[config.mk]
export PLATFORM = ihp-sg13g2
export DESIGN_NAME = db_fsm
export DESIGN_NICKNAME = d
export VERILOG_FILES = /design/src/rtl/db_pkg.sv /design/src/rtl/db_tick_gen.sv /design/src/rtl/db_fsm.sv
export SDC_FILE = /design/constraint.sdc
export NUM_CORES = 1
export LEC_CHECK = 0
export BUFFER_PORTS_ARGS = -buffer_cell sg13g2_buf_2
export CORE_AREA = 20 20 83 86
export CTS_CLUSTER_SIZE = 7
export DETAILED_ROUTE_END_ITERATION = 10
export DIE_AREA = 0 0 103 106
export PLACE_DENSITY = 0.32
export SLEW_MARGIN = 20
export SYNTH_ARGS = -nofsm -noshare
export SYNTH_HDL_FRONTEND = slang
export SYNTH_HIERARCHICAL = 1
export SYNTH_SLANG_ARGS = --single-unit
[constraint.sdc]
create_clock -name clk -period 0.8 [get_ports clk]
set_input_delay 0.12 -clock clk [delete_from_list [all_inputs] [get_ports clk]]
set_output_delay 0.12 -clock clk [all_outputs]
set_load 0.02 [all_outputs]
[src/rtl/db_pkg.sv]
// rtl/db_pkg.sv - shared types and constants for the switch debouncer
//
// Contents:
//   DB_N_DEFAULT : default tick counter width (simulation value)
//   db_state_t   : debouncer FSM state enum
//   db_level()   : debounced output level for a given state
package db_pkg;

  // 2 keeps simulation short; use 19 for ~10 ms at 50 MHz.
  localparam int DB_N_DEFAULT = 2;

  typedef enum logic [2:0] {
    ZERO    = 3'd0,
    WAIT1_1 = 3'd1,
    WAIT1_2 = 3'd2,
    WAIT1_3 = 3'd3,
    ONE     = 3'd4,
    WAIT0_1 = 3'd5,
    WAIT0_2 = 3'd6,
    WAIT0_3 = 3'd7
  } db_state_t;

  // The output holds 1 from ONE until a release has been fully confirmed.
  function automatic logic db_level(input db_state_t st);
    return (st == ONE) || (st == WAIT0_1) || (st == WAIT0_2) || (st == WAIT0_3);
  endfunction

endpackage

[src/rtl/db_tick_gen.sv]
// rtl/db_tick_gen.sv - free-running tick generator pacing the debouncer
//
// Ports:
//   clk   : system clock
//   reset : asynchronous active-low reset (counter cleared to 0)
//   tick  : one-cycle pulse whenever the counter reads 0 (every 2^N cycles)
module db_tick_gen
  import db_pkg::*;
#(
  parameter int N = DB_N_DEFAULT
) (
  input  logic clk,
  input  logic reset,
  output logic tick
);

  logic [N-1:0] q;

  // Wraps naturally from 2^N-1 back to 0.
  always_ff @(posedge clk or negedge reset) begin
    if (!reset) begin
      q <= '0;
    end else begin
      q <= q + 1'b1;
    end
  end

  assign tick = (q == '0);

endmodule

[src/rtl/db_fsm.sv]
// rtl/db_fsm.sv - one-bit switch debouncer FSM with input synchronizer
//
// Ports:
//   clk   : system clock, all state updates on the rising edge
//   reset : asynchronous active-low reset
//   sw    : raw, asynchronous, possibly bouncing switch level
//   db    : debounced switch level, registered
//
// db changes only after the synchronized input has stayed at the new level
// across three consecutive ticks; a reversal during a wait always wins over
// a coincident tick.
module db_fsm
  import db_pkg::*;
#(
  parameter int N = DB_N_DEFAULT
) (
  input  logic clk,
  input  logic reset,
  input  logic sw,
  output logic db
);

  logic      sync1;
  logic      sync2;
  logic      tick;
  logic      db_next;
  db_state_t state;
  db_state_t state_next;

  db_tick_gen #(.N(N)) u_tick_gen (
    .clk   (clk),
    .reset (reset),
    .tick  (tick)
  );

  always_ff @(posedge clk or negedge reset) begin
    if (!reset) begin
      sync1 <= 1'b0;
      sync2 <= 1'b0;
      state <= ZERO;
      db    <= 1'b0;
    end else begin
      sync1 <= sw;
      sync2 <= sync1;
      state <= state_next;
      db    <= db_next;
    end
  end

  always_comb begin
    state_next = state;
    case (state)
      ZERO:    if (sync2)      state_next = WAIT1_1;
      WAIT1_1: if (!sync2)     state_next = ZERO;
               else if (tick)  state_next = WAIT1_2;
      WAIT1_2: if (!sync2)     state_next = ZERO;
               else if (tick)  state_next = WAIT1_3;
      WAIT1_3: if (!sync2)     state_next = ZERO;
               else if (tick)  state_next = ONE;
      ONE:     if (!sync2)     state_next = WAIT0_1;
      WAIT0_1: if (sync2)      state_next = ONE;
               else if (tick)  state_next = WAIT0_2;
      WAIT0_2: if (sync2)      state_next = ONE;
               else if (tick)  state_next = WAIT0_3;
      WAIT0_3: if (sync2)      state_next = ONE;
               else if (tick)  state_next = ZERO;
      default:                 state_next = ZERO;
    endcase
    // db is registered from the next state so it is a clean flop output
    // that moves on the same edge as the state register.
    db_next = db_level(state_next);
  end

endmodule

# After elaboration in Yosys (flattened, before gate mapping)
# Index checks and enable logic that the tools add are counted.
[classes] multipliers=0 n_addsub=1 n_mux=15 magnitude_cmp=0 bitwise_logic=0 n_eq_ne=11 shifts=0 reduce_logical=5 n_div=0
[op_table] op="3-bit two-way mux" n=14
[op_table] op="3-bit equality test, second input constant" n=8
[op_table] op="3-bit one-hot mux with 8 select lines" n=1
[op_table] op="3-bit by 2-bit equality test with 1-bit output, second input constant" n=2
[op_table] op="3-bit by 1-bit equality test with 1-bit output, second input constant" n=1
[op_table] op="3-bit logical NOT" n=1
[op_table] op="1-bit logical OR" n=3
[op_table] op="2-bit by 1-bit adder with 2-bit output, second input constant" n=1
[op_table] op="2-bit logical NOT" n=1
[word_totals] register_bits=8 n_memories=0 mem_bits_rw=0 wordCells=37 mem_bits_ro=0 input_bits=3 out_inout_bits=1 latch_bits=0

# Logic depth before layout (Yosys ltp)
# Gate-level depths: netlist (run 1).
[depth] word_depth=8 depth_mapped=4 mapped_depth_nobuf=4

# By module
# The synthesis (run 1) kept the hierarchy.
[by_module_without_submodules] module="db_fsm" seq_area_each_um2=244.9 area_per_inst_um2=341.1 instances=1 cells_each=14
[by_module_without_submodules] module="db_tick_gen" seq_area_each_um2=98.0 area_per_inst_um2=125.2 instances=1 cells_each=5

# Worst setup path before layout (run 1)
# No wires, ideal clock.
[synth_timing] path_type="register to register" from="reg u_tick_gen.q[0]" to="reg db" stages_incl_launch_ff=4 path_buffers=0 setup_time_ps=119 arrival_time_ps=509 required_time_ps=681 synth_period_minus_slack_ps=628 slack_ps=172 path_cell_list="dfrbpq_1 nor2_1 nand3_1 mux2_1"
[synth_between] elab_chain_len=8 elab_cells_between_ends=21 classes_between="eq/ne: 4; mux: 13; reduce/logical: 4"
[synth_lines] element="from (decl)" line_no="db_tick_gen.sv:17" source="logic [N-1:0] q;"
[synth_lines] element="from (signal assigned)" line_no="db_tick_gen.sv:24" source="q <= q + 1'b1;"
[synth_lines] element="2-bit logical NOT (*)" line_no="db_tick_gen.sv:28" source="assign tick = (q == '0);"
[synth_lines] element="via tick" line_no="db_fsm.sv:25" source="logic tick;"
[synth_lines] element="3-bit two-way mux (tied with other cells)" line_no="db_fsm.sv:66" source="else if (tick) state_next = ZERO;"
[synth_lines] element="3-bit two-way mux (tied with other cells)" line_no="db_fsm.sv:65" source="WAIT0_3: if (sync2) state_next = ONE;"
[synth_lines] element="3-bit one-hot mux with 8 select lines (*)" line_no="db_fsm.sv:52" source="case (state)"
[synth_lines] element="3-bit equality test" line_no="db_pkg.sv:25" source="return (st == ONE) || (st == WAIT0_1) || (st == WAIT0_2) || (st == WAIT0_3);"
[synth_lines] element="1-bit logical OR (2 in series)" line_no="db_pkg.sv:25"
[synth_lines] element="1-bit logical OR (*)" line_no="db_pkg.sv:25"
[synth_lines] element="to (signal assigned)" line_no="db_fsm.sv:46" source="db <= db_next;"
[synth_lines] element="to (decl)" line_no="db_fsm.sv:20" source="output logic db"
# The timed path passes the listed nets; every way through them passes the cells marked *.

# Final worst setup path (run 1)
[layout_timing] from="reg u_tick_gen.q[0]" to="reg state[1]"
[layout_between] elab_chain_len=4 elab_cells_between_ends=14 classes_between="mux: 13; reduce/logical: 1"
[layout_lines] element="2-bit logical NOT (*)" line_no="db_tick_gen.sv:28"
[layout_lines] element="via tick" line_no="db_fsm.sv:25"
[layout_lines] element="3-bit two-way mux (tied with other cells)" line_no="db_fsm.sv:66"
[layout_lines] element="3-bit two-way mux (tied with other cells)" line_no="db_fsm.sv:65"
[layout_lines] element="3-bit one-hot mux with 8 select lines (*)" line_no="db_fsm.sv:52"
[layout_lines] element="via state_next[1]" line_no="db_fsm.sv:28" source="db_state_t state_next;"
[layout_lines] element="to (signal assigned)" line_no="db_fsm.sv:45" source="state <= state_next;"
[layout_lines] element="to (decl)" line_no="db_fsm.sv:27" source="db_state_t state;"
# Marks and branches as above.

==> results of run 1 <==
worst min path at each step:
| stage | from | end | slack (ns) | cells past startpoint |
|---|---|---|---|---|
| finish | sw | sync1$_DFF_PN0_ | 0.05 | 1 |
| global route | sw | sync1$_DFF_PN0_ | 0.04 | 1 |
| CTS | sw | sync1$_DFF_PN0_ | 0.05 | 1 |
| detailed placement | sync1$_DFF_PN0_ | sync2$_DFF_PN0_ | 0.18 | 0 |
| global placement | sync1$_DFF_PN0_ | sync2$_DFF_PN0_ | 0.18 | 0 |
| floorplan | sw | sync1$_DFF_PN0_ | 0.15 | 0 |
final cells by class:
type | instances | area [sq um] | share of cell area (%)
inverters | 1 | 5.44 | 1.03
clock buffers | 3 | 27.2 | 5.17
clock inverters | 1 | 5.44 | 1.03
multi-input cells | 11 | 118 | 22.4
flip-flops and latches | 7 | 343 | 65.2
repair buffers | 3 | 27.2 | 5.17
routing by layer:
metal	track usage (%)	wire length (microns)	share of wire [%]
Metal4	0	0	0
Metal5	0	0	0
Metal3	1.88	327	53
Metal2	2.11	291	47
sequential cells by signal, indices dropped and copies added, names as in the netlist:
signal,count
db,1
state,2
sync1,1
sync2,1
u_tick_gen/q,2
critical path, delay by kind of cell (launching register included):
kind	cells	cell delay (ns)
flip-flops	1	0.20
XOR/XNOR	1	0.11
AND/OR/NAND/NOR	3	0.29
cells in the final DEF, fill, tap and decap left out, drive strengths merged:
cell	instances
xnor2	1
nand2	1
nor2	3
a21oi	1
buf	6
xor2	2
nand3	1
inv	2
and2	1
dfrbpq	7
mux2	1
synthesized netlist by cell type:
cell      count  area, sq um
mux2_1        1         18.1
nor2_1        3         21.8
a21oi_1       1         9.07
inv_1         1         5.44
and2_1        1         9.07
xor2_1        2         29.0
dfrbpq_1      7          343
nand3_1       1         9.07
nand2_1       1         7.26
xnor2_1       1         14.5
metrics by stage:
step                      hold WS [ns]  total power [uW]  utilization [%]  std cells  cell area (sq um)
after floorplan                  0.152               529                -         19                466
after global placement           0.184               543             13.1         22                494
after detailed placement         0.184               546             13.1         22                494
after CTS                       0.0466               709             13.9         26                526
after global routing            0.0414               724             13.9         26                526
final                           0.0506               701             13.9         26                526
power breakdown:
| part | switching [uW] | internal (uW) |
|---|---|---|
| sequential | 10.9 | 494 |
| clock | 84.3 | 77.9 |
| combinational | 15.9 | 17.8 |
| total | 111 | 590 |
logic make-up after synthesis:
family / after synthesis / share of synthesized area (%)
buffers and inverters: 1 / 1.17
flip-flops: 7 / 73.5
AND/OR/NAND/NOR: 6 / 10.1
multiplexers: 1 / 3.89
XOR/XNOR: 3 / 9.34
AO/OA/AOI/OAI: 1 / 1.95
==> flow_summary.toml, run 1 <==
[clock_network]
clockRootBuffer = "buf_2"
numCtsBuffers = 3
path_clk_slew_ns = 0.05
cts_tree = "done"
hold_buffers = 0
clock_latency_ns = 0.15
cts_buffer_depth = 2
htree_levels = 1
postCtsSetupRepairBufs = 0
cts_sinks = 7
ctsResizeCount = 0

[critical_path]
crit_type = "reg2reg"
r2r_start = "u_tick_gen/q[0]$_DFF_PN0_"
start_kind = "register"
worstPathRequired_ns = 0.83
critical_path.endpoint = "state[1]$_DFF_PN0_"
critPathMaxStageDelay_ns = 0.20
crit_path_start = "u_tick_gen/q[0]$_DFF_PN0_"
r2r-end = "state[1]$_DFF_PN0_"
r2r_cells = 4
arrival_ns = 0.75
crit_top_cell = "nor2_1"
r2r_slack_ns = 0.07
crit_chain = "nor2_1, nand2_1, xor2_1, nor2_1"
crit_fanout = 3
crit_slowest_cell = "dfrbpq_1"
worst_setup_path_end_kind = "register"

[yosys]
synth.ff_latch_count = 7
netlist_area_sq_um = 466
synth_cell_types = 10
syn_nets = 22
synth.avg_cell_area_sq_um = 24.5
synth_seq_area_share_pct = 73.5
postSynthCellCount = 19
yosys_warnings = 4

[die]
taps = 0
ios = 4
core-area_sq_um = 3770
die-area_sq_um = 10900
initial_core_util_pct = 12.4
die_width_microns = 103
chipHeight_microns = 106
std_cell_rows = 16

[routing]
wl_microns = 619
drc = 0
viasPerCell = 5.58
drtAntennaViolNets = 0
first_pass_iters = 2
vias = 145
wl_per_cell_microns = 23.8
drtIter0Drc = 9

[sta]
totalNegativeSetupSlack_ns = 0
rsz0062_at_grt = "false"
fmax_ghz = 1.38
tightest_slew_ns = 0.128
slew_violations = 0
finalCriticalPeriod_ns = 0.725
drv_fanout = 0
slew_headroom_pct = 94.9
skew_ns = 0.00342
post-route-period-util_pct = 90.6
setup_viol = 0
fin_ws_ns = 0.0750
hold_violations = 0

[cells_and_area]
fillers = 277
drive_above_1_share_pct = 23.1
antenna_cells = 0
area_delta_synth_final_pct = 12.8
nNetsFinal = 30

[place]
place_congestion = 0.484
hpwl_microns = 457
dp_slack_ns = 0.0938
port_buffers = 3

[worst_hold_path]
hold_class = "in2reg"

[flow_run]
drv_cap = 0

[global_routing]
grt_overflow = 0
grt_pass1_wl_microns = 979
grt_pass1_vias = 159
track_usage_pct = 0.992
antenna_found_initial = 0
grt_max_degree = 8

[pwr]
ir_worst_vdd_uv = 1680
power.density_nw_per_um2 = 1330
p_leak_uw = 0.204

[outcome]
status = "complete, no violations"
Note: power is estimated with default switching activity, not from simulation.
==> run 2, diff against run 1 <==
- CORE_AREA: 20 20 83 86 -> 18 18 81 84
- DIE_AREA: 0 0 103 106 -> 0 0 99 102
==> run 2 against run 1 <==
- critical path depth stayed put
- via count is 4.8% lower
- core utilization is 0.82 points lower
- register-to-register slack hardly changed
- worst hold slack worse by 0.0011 ns
- routed wire length is 0.97% higher
- cell count stayed put
- non-clock buffer count stayed put
- die area is 7.5% lower
- setup slack better by 0.0038 ns
- clock power hardly changed
- clock-buffer cell count stayed put
- critical path type unchanged
- critical endpoint unchanged
- largest cell class unchanged
- highest routed layer unchanged
==> flow_summary.toml, run 2 (synthesized netlist as in run 1, its figures left out) <==
[cells_and_area]
regArea_sq_um = 343
multiInputGateArea_sq_um = 118
area_delta_synth_final_pct = 12.8
final_area_sq_um = 526
final_util_pct = 13.1
nNetsFinal = 30
layout_common_cells = "dfrbpq_1 (7), buf_2 (6), nor2_1 (3)"
mostFrequentLayoutCell = "dfrbpq_1"
drive_above_1_share_pct = 23.1
top_regs = "state: 2 flops, u_tick_gen/q: 2 flops"
fillers = 304
antenna_cells = 0

[die]
std_cell_rows = 17
die_width_microns = 99
taps = 0
chipHeight_microns = 102
core-area_sq_um = 4010
initial_core_util_pct = 11.6
ios = 4
die-area_sq_um = 10100

[sta]
slew_headroom_pct = 95.1
hold_violations = 0
drv_fanout = 0
finalCriticalPeriod_ns = 0.721
fin_ws_ns = 0.0788
slew_violations = 0
post-route-period-util_pct = 90.1
tightest_slew_ns = 0.123
setup_viol = 0
rsz0062_at_grt = "false"
fmax_ghz = 1.39
skew_ns = 0.00228
totalNegativeSetupSlack_ns = 0

[critical_path]
critPathTopFamily = "simple AND/OR/NAND/NOR gates"
crit_fanout = 3
worst_setup_path_end_kind = "register"
critPathMaxStageDelay_ns = 0.20
crit_buf_inv = 0
r2r_start = "u_tick_gen/q[0]$_DFF_PN0_"
crit_top_cell = "nor2_1"
crit_chain = "nor2_1, nand2_1, xor2_1, nor2_1"
crit_path_start = "u_tick_gen/q[0]$_DFF_PN0_"
arrival_ns = 0.75
start_kind = "register"
worstPathRequired_ns = 0.83
crit_type = "reg2reg"
crit_slowest_cell = "dfrbpq_1"

[place]
port_buffers = 3
dp_slack_ns = 0.0974
place_area_sq_um = 494
place_congestion = 0.462

[clock_network]
ctsResizeCount = 0
cts_tree = "done"
postCtsSetupRepairBufs = 0
hold_buffers = 0
clockRootBuffer = "buf_2"
cts_buffer_depth = 2
cts_sinks = 7
clock_latency_ns = 0.15
numCtsBuffers = 3
path_clk_slew_ns = 0.05
htree_levels = 1

[pwr]
ir_worst_vdd_uv = 3090
p_leak_uw = 0.218
power.density_nw_per_um2 = 1330
finalPower_uw = 701

[global_routing]
antenna_found_initial = 0
grt_overflow = 0
grt_pass1_wl_mm = 1.09
track_usage_pct = 1.15
grt_pass1_vias = 175
grt_max_degree = 8

[routing]
wl_microns = 625
drtIter0Drc = 3
drtAntennaViolNets = 0
wl_per_cell_microns = 24.0
viasPerCell = 5.31
vias = 138
drc = 0
first_pass_iters = 2

[flow_run]
drv_cap = 0

[outcome]
status = "complete, no violations"

[worst_hold_path]
min_from = "sw"
hold_class = "in2reg"
==> run 2: final cells by class <==
class                           count  share of cell area (%)
Clock inverter                      1                    1.03
Timing Repair Buffer                3                    5.17
Inverter                            1                    1.03
Clock buffer                        3                    5.17
Multi-Input combinational cell     11                    22.4
Sequential cell                     7                    65.2
==> run 2: through the flow <==
| step | instances | hold slack (ns) |
|---|---|---|
| 2_1_floorplan | 19 | 0.152 |
| 3_3_place_gp | 22 | 0.184 |
| 3_5_place_dp | 22 | 0.185 |
| 4_1_cts | 26 | 0.0443 |
| 5_1_grt | 26 | 0.0298 |
| 6_report | 26 | 0.0495 |
==> run 2: worst register-to-register path, stage by stage, from the launching register on <==
cell      delay, ns
dfrbpq_1       0.20
nor2_1         0.12
nand2_1        0.11
xor2_1         0.11
nor2_1         0.06
==> run 2: power by group <==
group          internal [uW]  switching, uW
Combinational           17.8           16.7
Sequential               494           10.9
Clock                   77.8           83.0
==> run 2: final timing paths <==
check | end | slack, ns | cells after the start
hold / removal | sync1$_DFF_PN0_ | 0.05 | 1
hold reg to reg | sync2$_DFF_PN0_ | 0.20 | 0
setup reg to reg | state[1]$_DFF_PN0_ | 0.08 | 4
min in group asynchronous | sync1$_DFF_PN0_ | 0.21 | 1
setup / recovery | state[1]$_DFF_PN0_ | 0.08 | 4
max in group asynchronous | state[0]$_DFF_PN0_ | 0.57 | 1
==> run 2: per-layer routing <==
layer | GRT usage [%] | wire length, microns | vias to the layer above
Metal3 | 2.08 | 313 | 0
Metal2 | 2.54 | 312 | 59
Metal1 | - | - | 79
Metal5 | 0 | 0 | -
Metal4 | 0 | 0 | 0
==> run 3, diff against run 2 <==
- ABC_AREA: unset -> 1
- PLACE_DENSITY: 0.32 -> 0.33
- clock period: 0.8 -> 0.82 ns (I/O delays scaled with it)
==> run 3 against run 2 <==
- clock skew rose by 0.00067 ns
- critical path depth did not move
- routed wire length fell by 3.0%
- combinational power rose by 2%
- sequential power fell by 3%
- first-iteration DRC count rose to 3.3 times the previous value
- critical path type unchanged
- largest cell class unchanged
==> flow_summary.toml, run 3 <==
[yosys]
synth_common_cells = "dfrbpq_1 (7), nand2_1 (7), nor2_1 (3)"
synth_seq_area_share_pct = 66.8
synth_cell_types = 11
synth_top_area_share_pct = 66.8
synth.ff_latch_count = 7
synthTopCellsByArea = "dfrbpq_1 (67%), nand2_1 (9.9%), nor2_1 (4.2%)"
postSynthCellCount = 28
yosysTopAreaCell = "dfrbpq_1"
synth.avg_cell_area_sq_um = 18.3
ys.flop_type = "dfrbpq_1"
yosys_warnings = 4
netlist_area_sq_um = 513
syn_nets = 31

[routing]
route.metal3.wl_microns = 278
viasPerCell = 4.80
drtAntennaViolNets = 0
wl_metal2_microns = 327
drtIter0Drc = 10
vias = 168
dr_wl_metal4_microns = 0
wl_per_cell_microns = 17.3
first_pass_iters = 2
drc = 0
wl_microns = 606

[die]
die_width_microns = 99
core-area_sq_um = 4010
chipHeight_microns = 102
die-area_sq_um = 10100
taps = 0
ios = 4
std_cell_rows = 17
initial_core_util_pct = 12.8

[sta]
setup_viol = 0
rsz0062_at_grt = "false"
finalCriticalPeriod_ns = 0.657
slew_violations = 0
post-route-period-util_pct = 80.1
totalNegativeSetupSlack_ns = 0
hold_violations = 0
slew_headroom_pct = 96.1
holdWs_ns = 0.0610
tightest_slew_ns = 0.0985
fmax_ghz = 1.52
skew_ns = 0.00295
drv_fanout = 0

[global_routing]
grt_max_degree = 8
grt_pass1_vias = 181
antenna_found_initial = 0
grt_overflow = 0
track_usage_pct = 1.03
grt_pass1_wl_mm = 1.02

[cells_and_area]
regArea_sq_um = 343
multiInputGateArea_sq_um = 149
stdcell_count = 35
top_regs = "state: 2 flops, u_tick_gen/q: 2 flops"
nNetsFinal = 39
layout_common_cells = "nand2_1 (7), dfrbpq_1 (7), buf_2 (6)"
drive_above_1_share_pct = 28.6
fillers = 296
antenna_cells = 0
area_delta_synth_final_pct = 12.4

[outcome]
status = "complete, no violations"

[critical_path]
crit_slowest_cell = "dfrbpq_1"
crit_chain = "nor2_2, nand3_1, nand2_1, nand2_1"
critical_path.endpoint = "db$_DFF_PN0_"
r2r_slack_ns = 0.16
crit_type = "reg2reg"
r2r-end = "db$_DFF_PN0_"
worst_setup_path_end_kind = "register"
worstPathRequired_ns = 0.85
r2r_start = "u_tick_gen/q[0]$_DFF_PN0_"
crit_fanout = 4
start_kind = "register"
critPathMaxStageDelay_ns = 0.21
crit_path_start = "u_tick_gen/q[0]$_DFF_PN0_"
arrival_ns = 0.69
r2r_cells = 4
crit_top_cell = "nand2_1"

[clock_network]
path_clk_slew_ns = 0.05
postCtsSetupRepairBufs = 0
cts_sinks = 7
cts_tree = "done"
numCtsBuffers = 3
cts_buffer_depth = 2
htree_levels = 1
clock_latency_ns = 0.15
hold_buffers = 0
clockRootBuffer = "buf_2"

[pwr]
clkPwrFrac_pct = 22.3
p_leak_uw = 0.216
swShare_pct = 15.3
power.density_nw_per_um2 = 1170
finalPower_uw = 673
p_seq_share_pct = 72.5
p_switching_uw = 103
internal-power_uw = 570
power.share.combinational_pct = 5.2
ir_worst_vdd_uv = 6570

[place]
place_congestion = 0.474
port_buffers = 3
hpwl_microns = 487
dp.cells = 31

[flow_run]
drv_cap = 0

[worst_hold_path]
hold_depth = 1
hold_class = "in2reg"
run 3: how the worst min path moves through the flow:
stage	start	end	slack (ns)
final	sw	sync1$_DFF_PN0_	0.06
after global routing	sw	sync1$_DFF_PN0_	0.04
after CTS	sw	sync1$_DFF_PN0_	0.06
after detailed placement	sync1$_DFF_PN0_	sync2$_DFF_PN0_	0.18
after global placement	sync1$_DFF_PN0_	sync2$_DFF_PN0_	0.19
after floorplan	sw	sync1$_DFF_PN0_	0.16
run 3: logic make-up (layout without fill, tap and decap cells):
| family | Yosys count | count (layout) | share of synthesized area [%] |
|---|---|---|---|
| buf+inv | 4 | 11 | 4.95 |
| simple gates | 16 | 16 | 25.4 |
| xor+xnor | 1 | 1 | 2.83 |
| flops | 7 | 7 | 66.8 |
run 3: power by group through the flow:
stage               Sequential (uW)  Combinational [uW]  Clock [uW]
floorplan                       495                19.8           0
global placement                494                36.7           0
detailed placement              494                36.5           0
CTS                             488                36.6         155
global route                    490                39.9         171
finish                          488                35.1         150
run 3: final cells by class:
class / instances / area share [%]
Clock inverter: 1 / 0.943
Multi-Input combinational cell: 17 / 25.8
Inverter: 4 / 4.40
Clock buffer: 3 / 4.72
Timing Repair Buffer: 3 / 4.72
Sequential cell: 7 / 59.4
run 3: critical path, delay by kind of cell, from the launching register on:
family,cells,cell delay (ns)
simple gates,4,0.33
flops,1,0.21
run 3: metrics by stage:
step / util, % / setup WS [ns] / cell area (sq um)
after floorplan: - / 0.193 / 513
after global placement: 13.5 / 0.0822 / 541
after global routing: 14.4 / 0.0860 / 577
final: 14.4 / 0.163 / 577
after CTS: 14.3 / 0.0724 / 573
after detailed placement: 13.5 / 0.0862 / 541
run 3: per-layer routing:
layer	GRT usage [%]	vias up	share of wire, %
Metal5	0	-	0
Metal4	0	0	0
Metal3	1.82	0	46
Metal2	2.35	62	54
Metal1	-	106	-
run 3: timing repair:
item	in CTS	in global routing
endpoints found under the setup margin	0	1
resized for setup	0	1
hold endpoints to repair	0	0
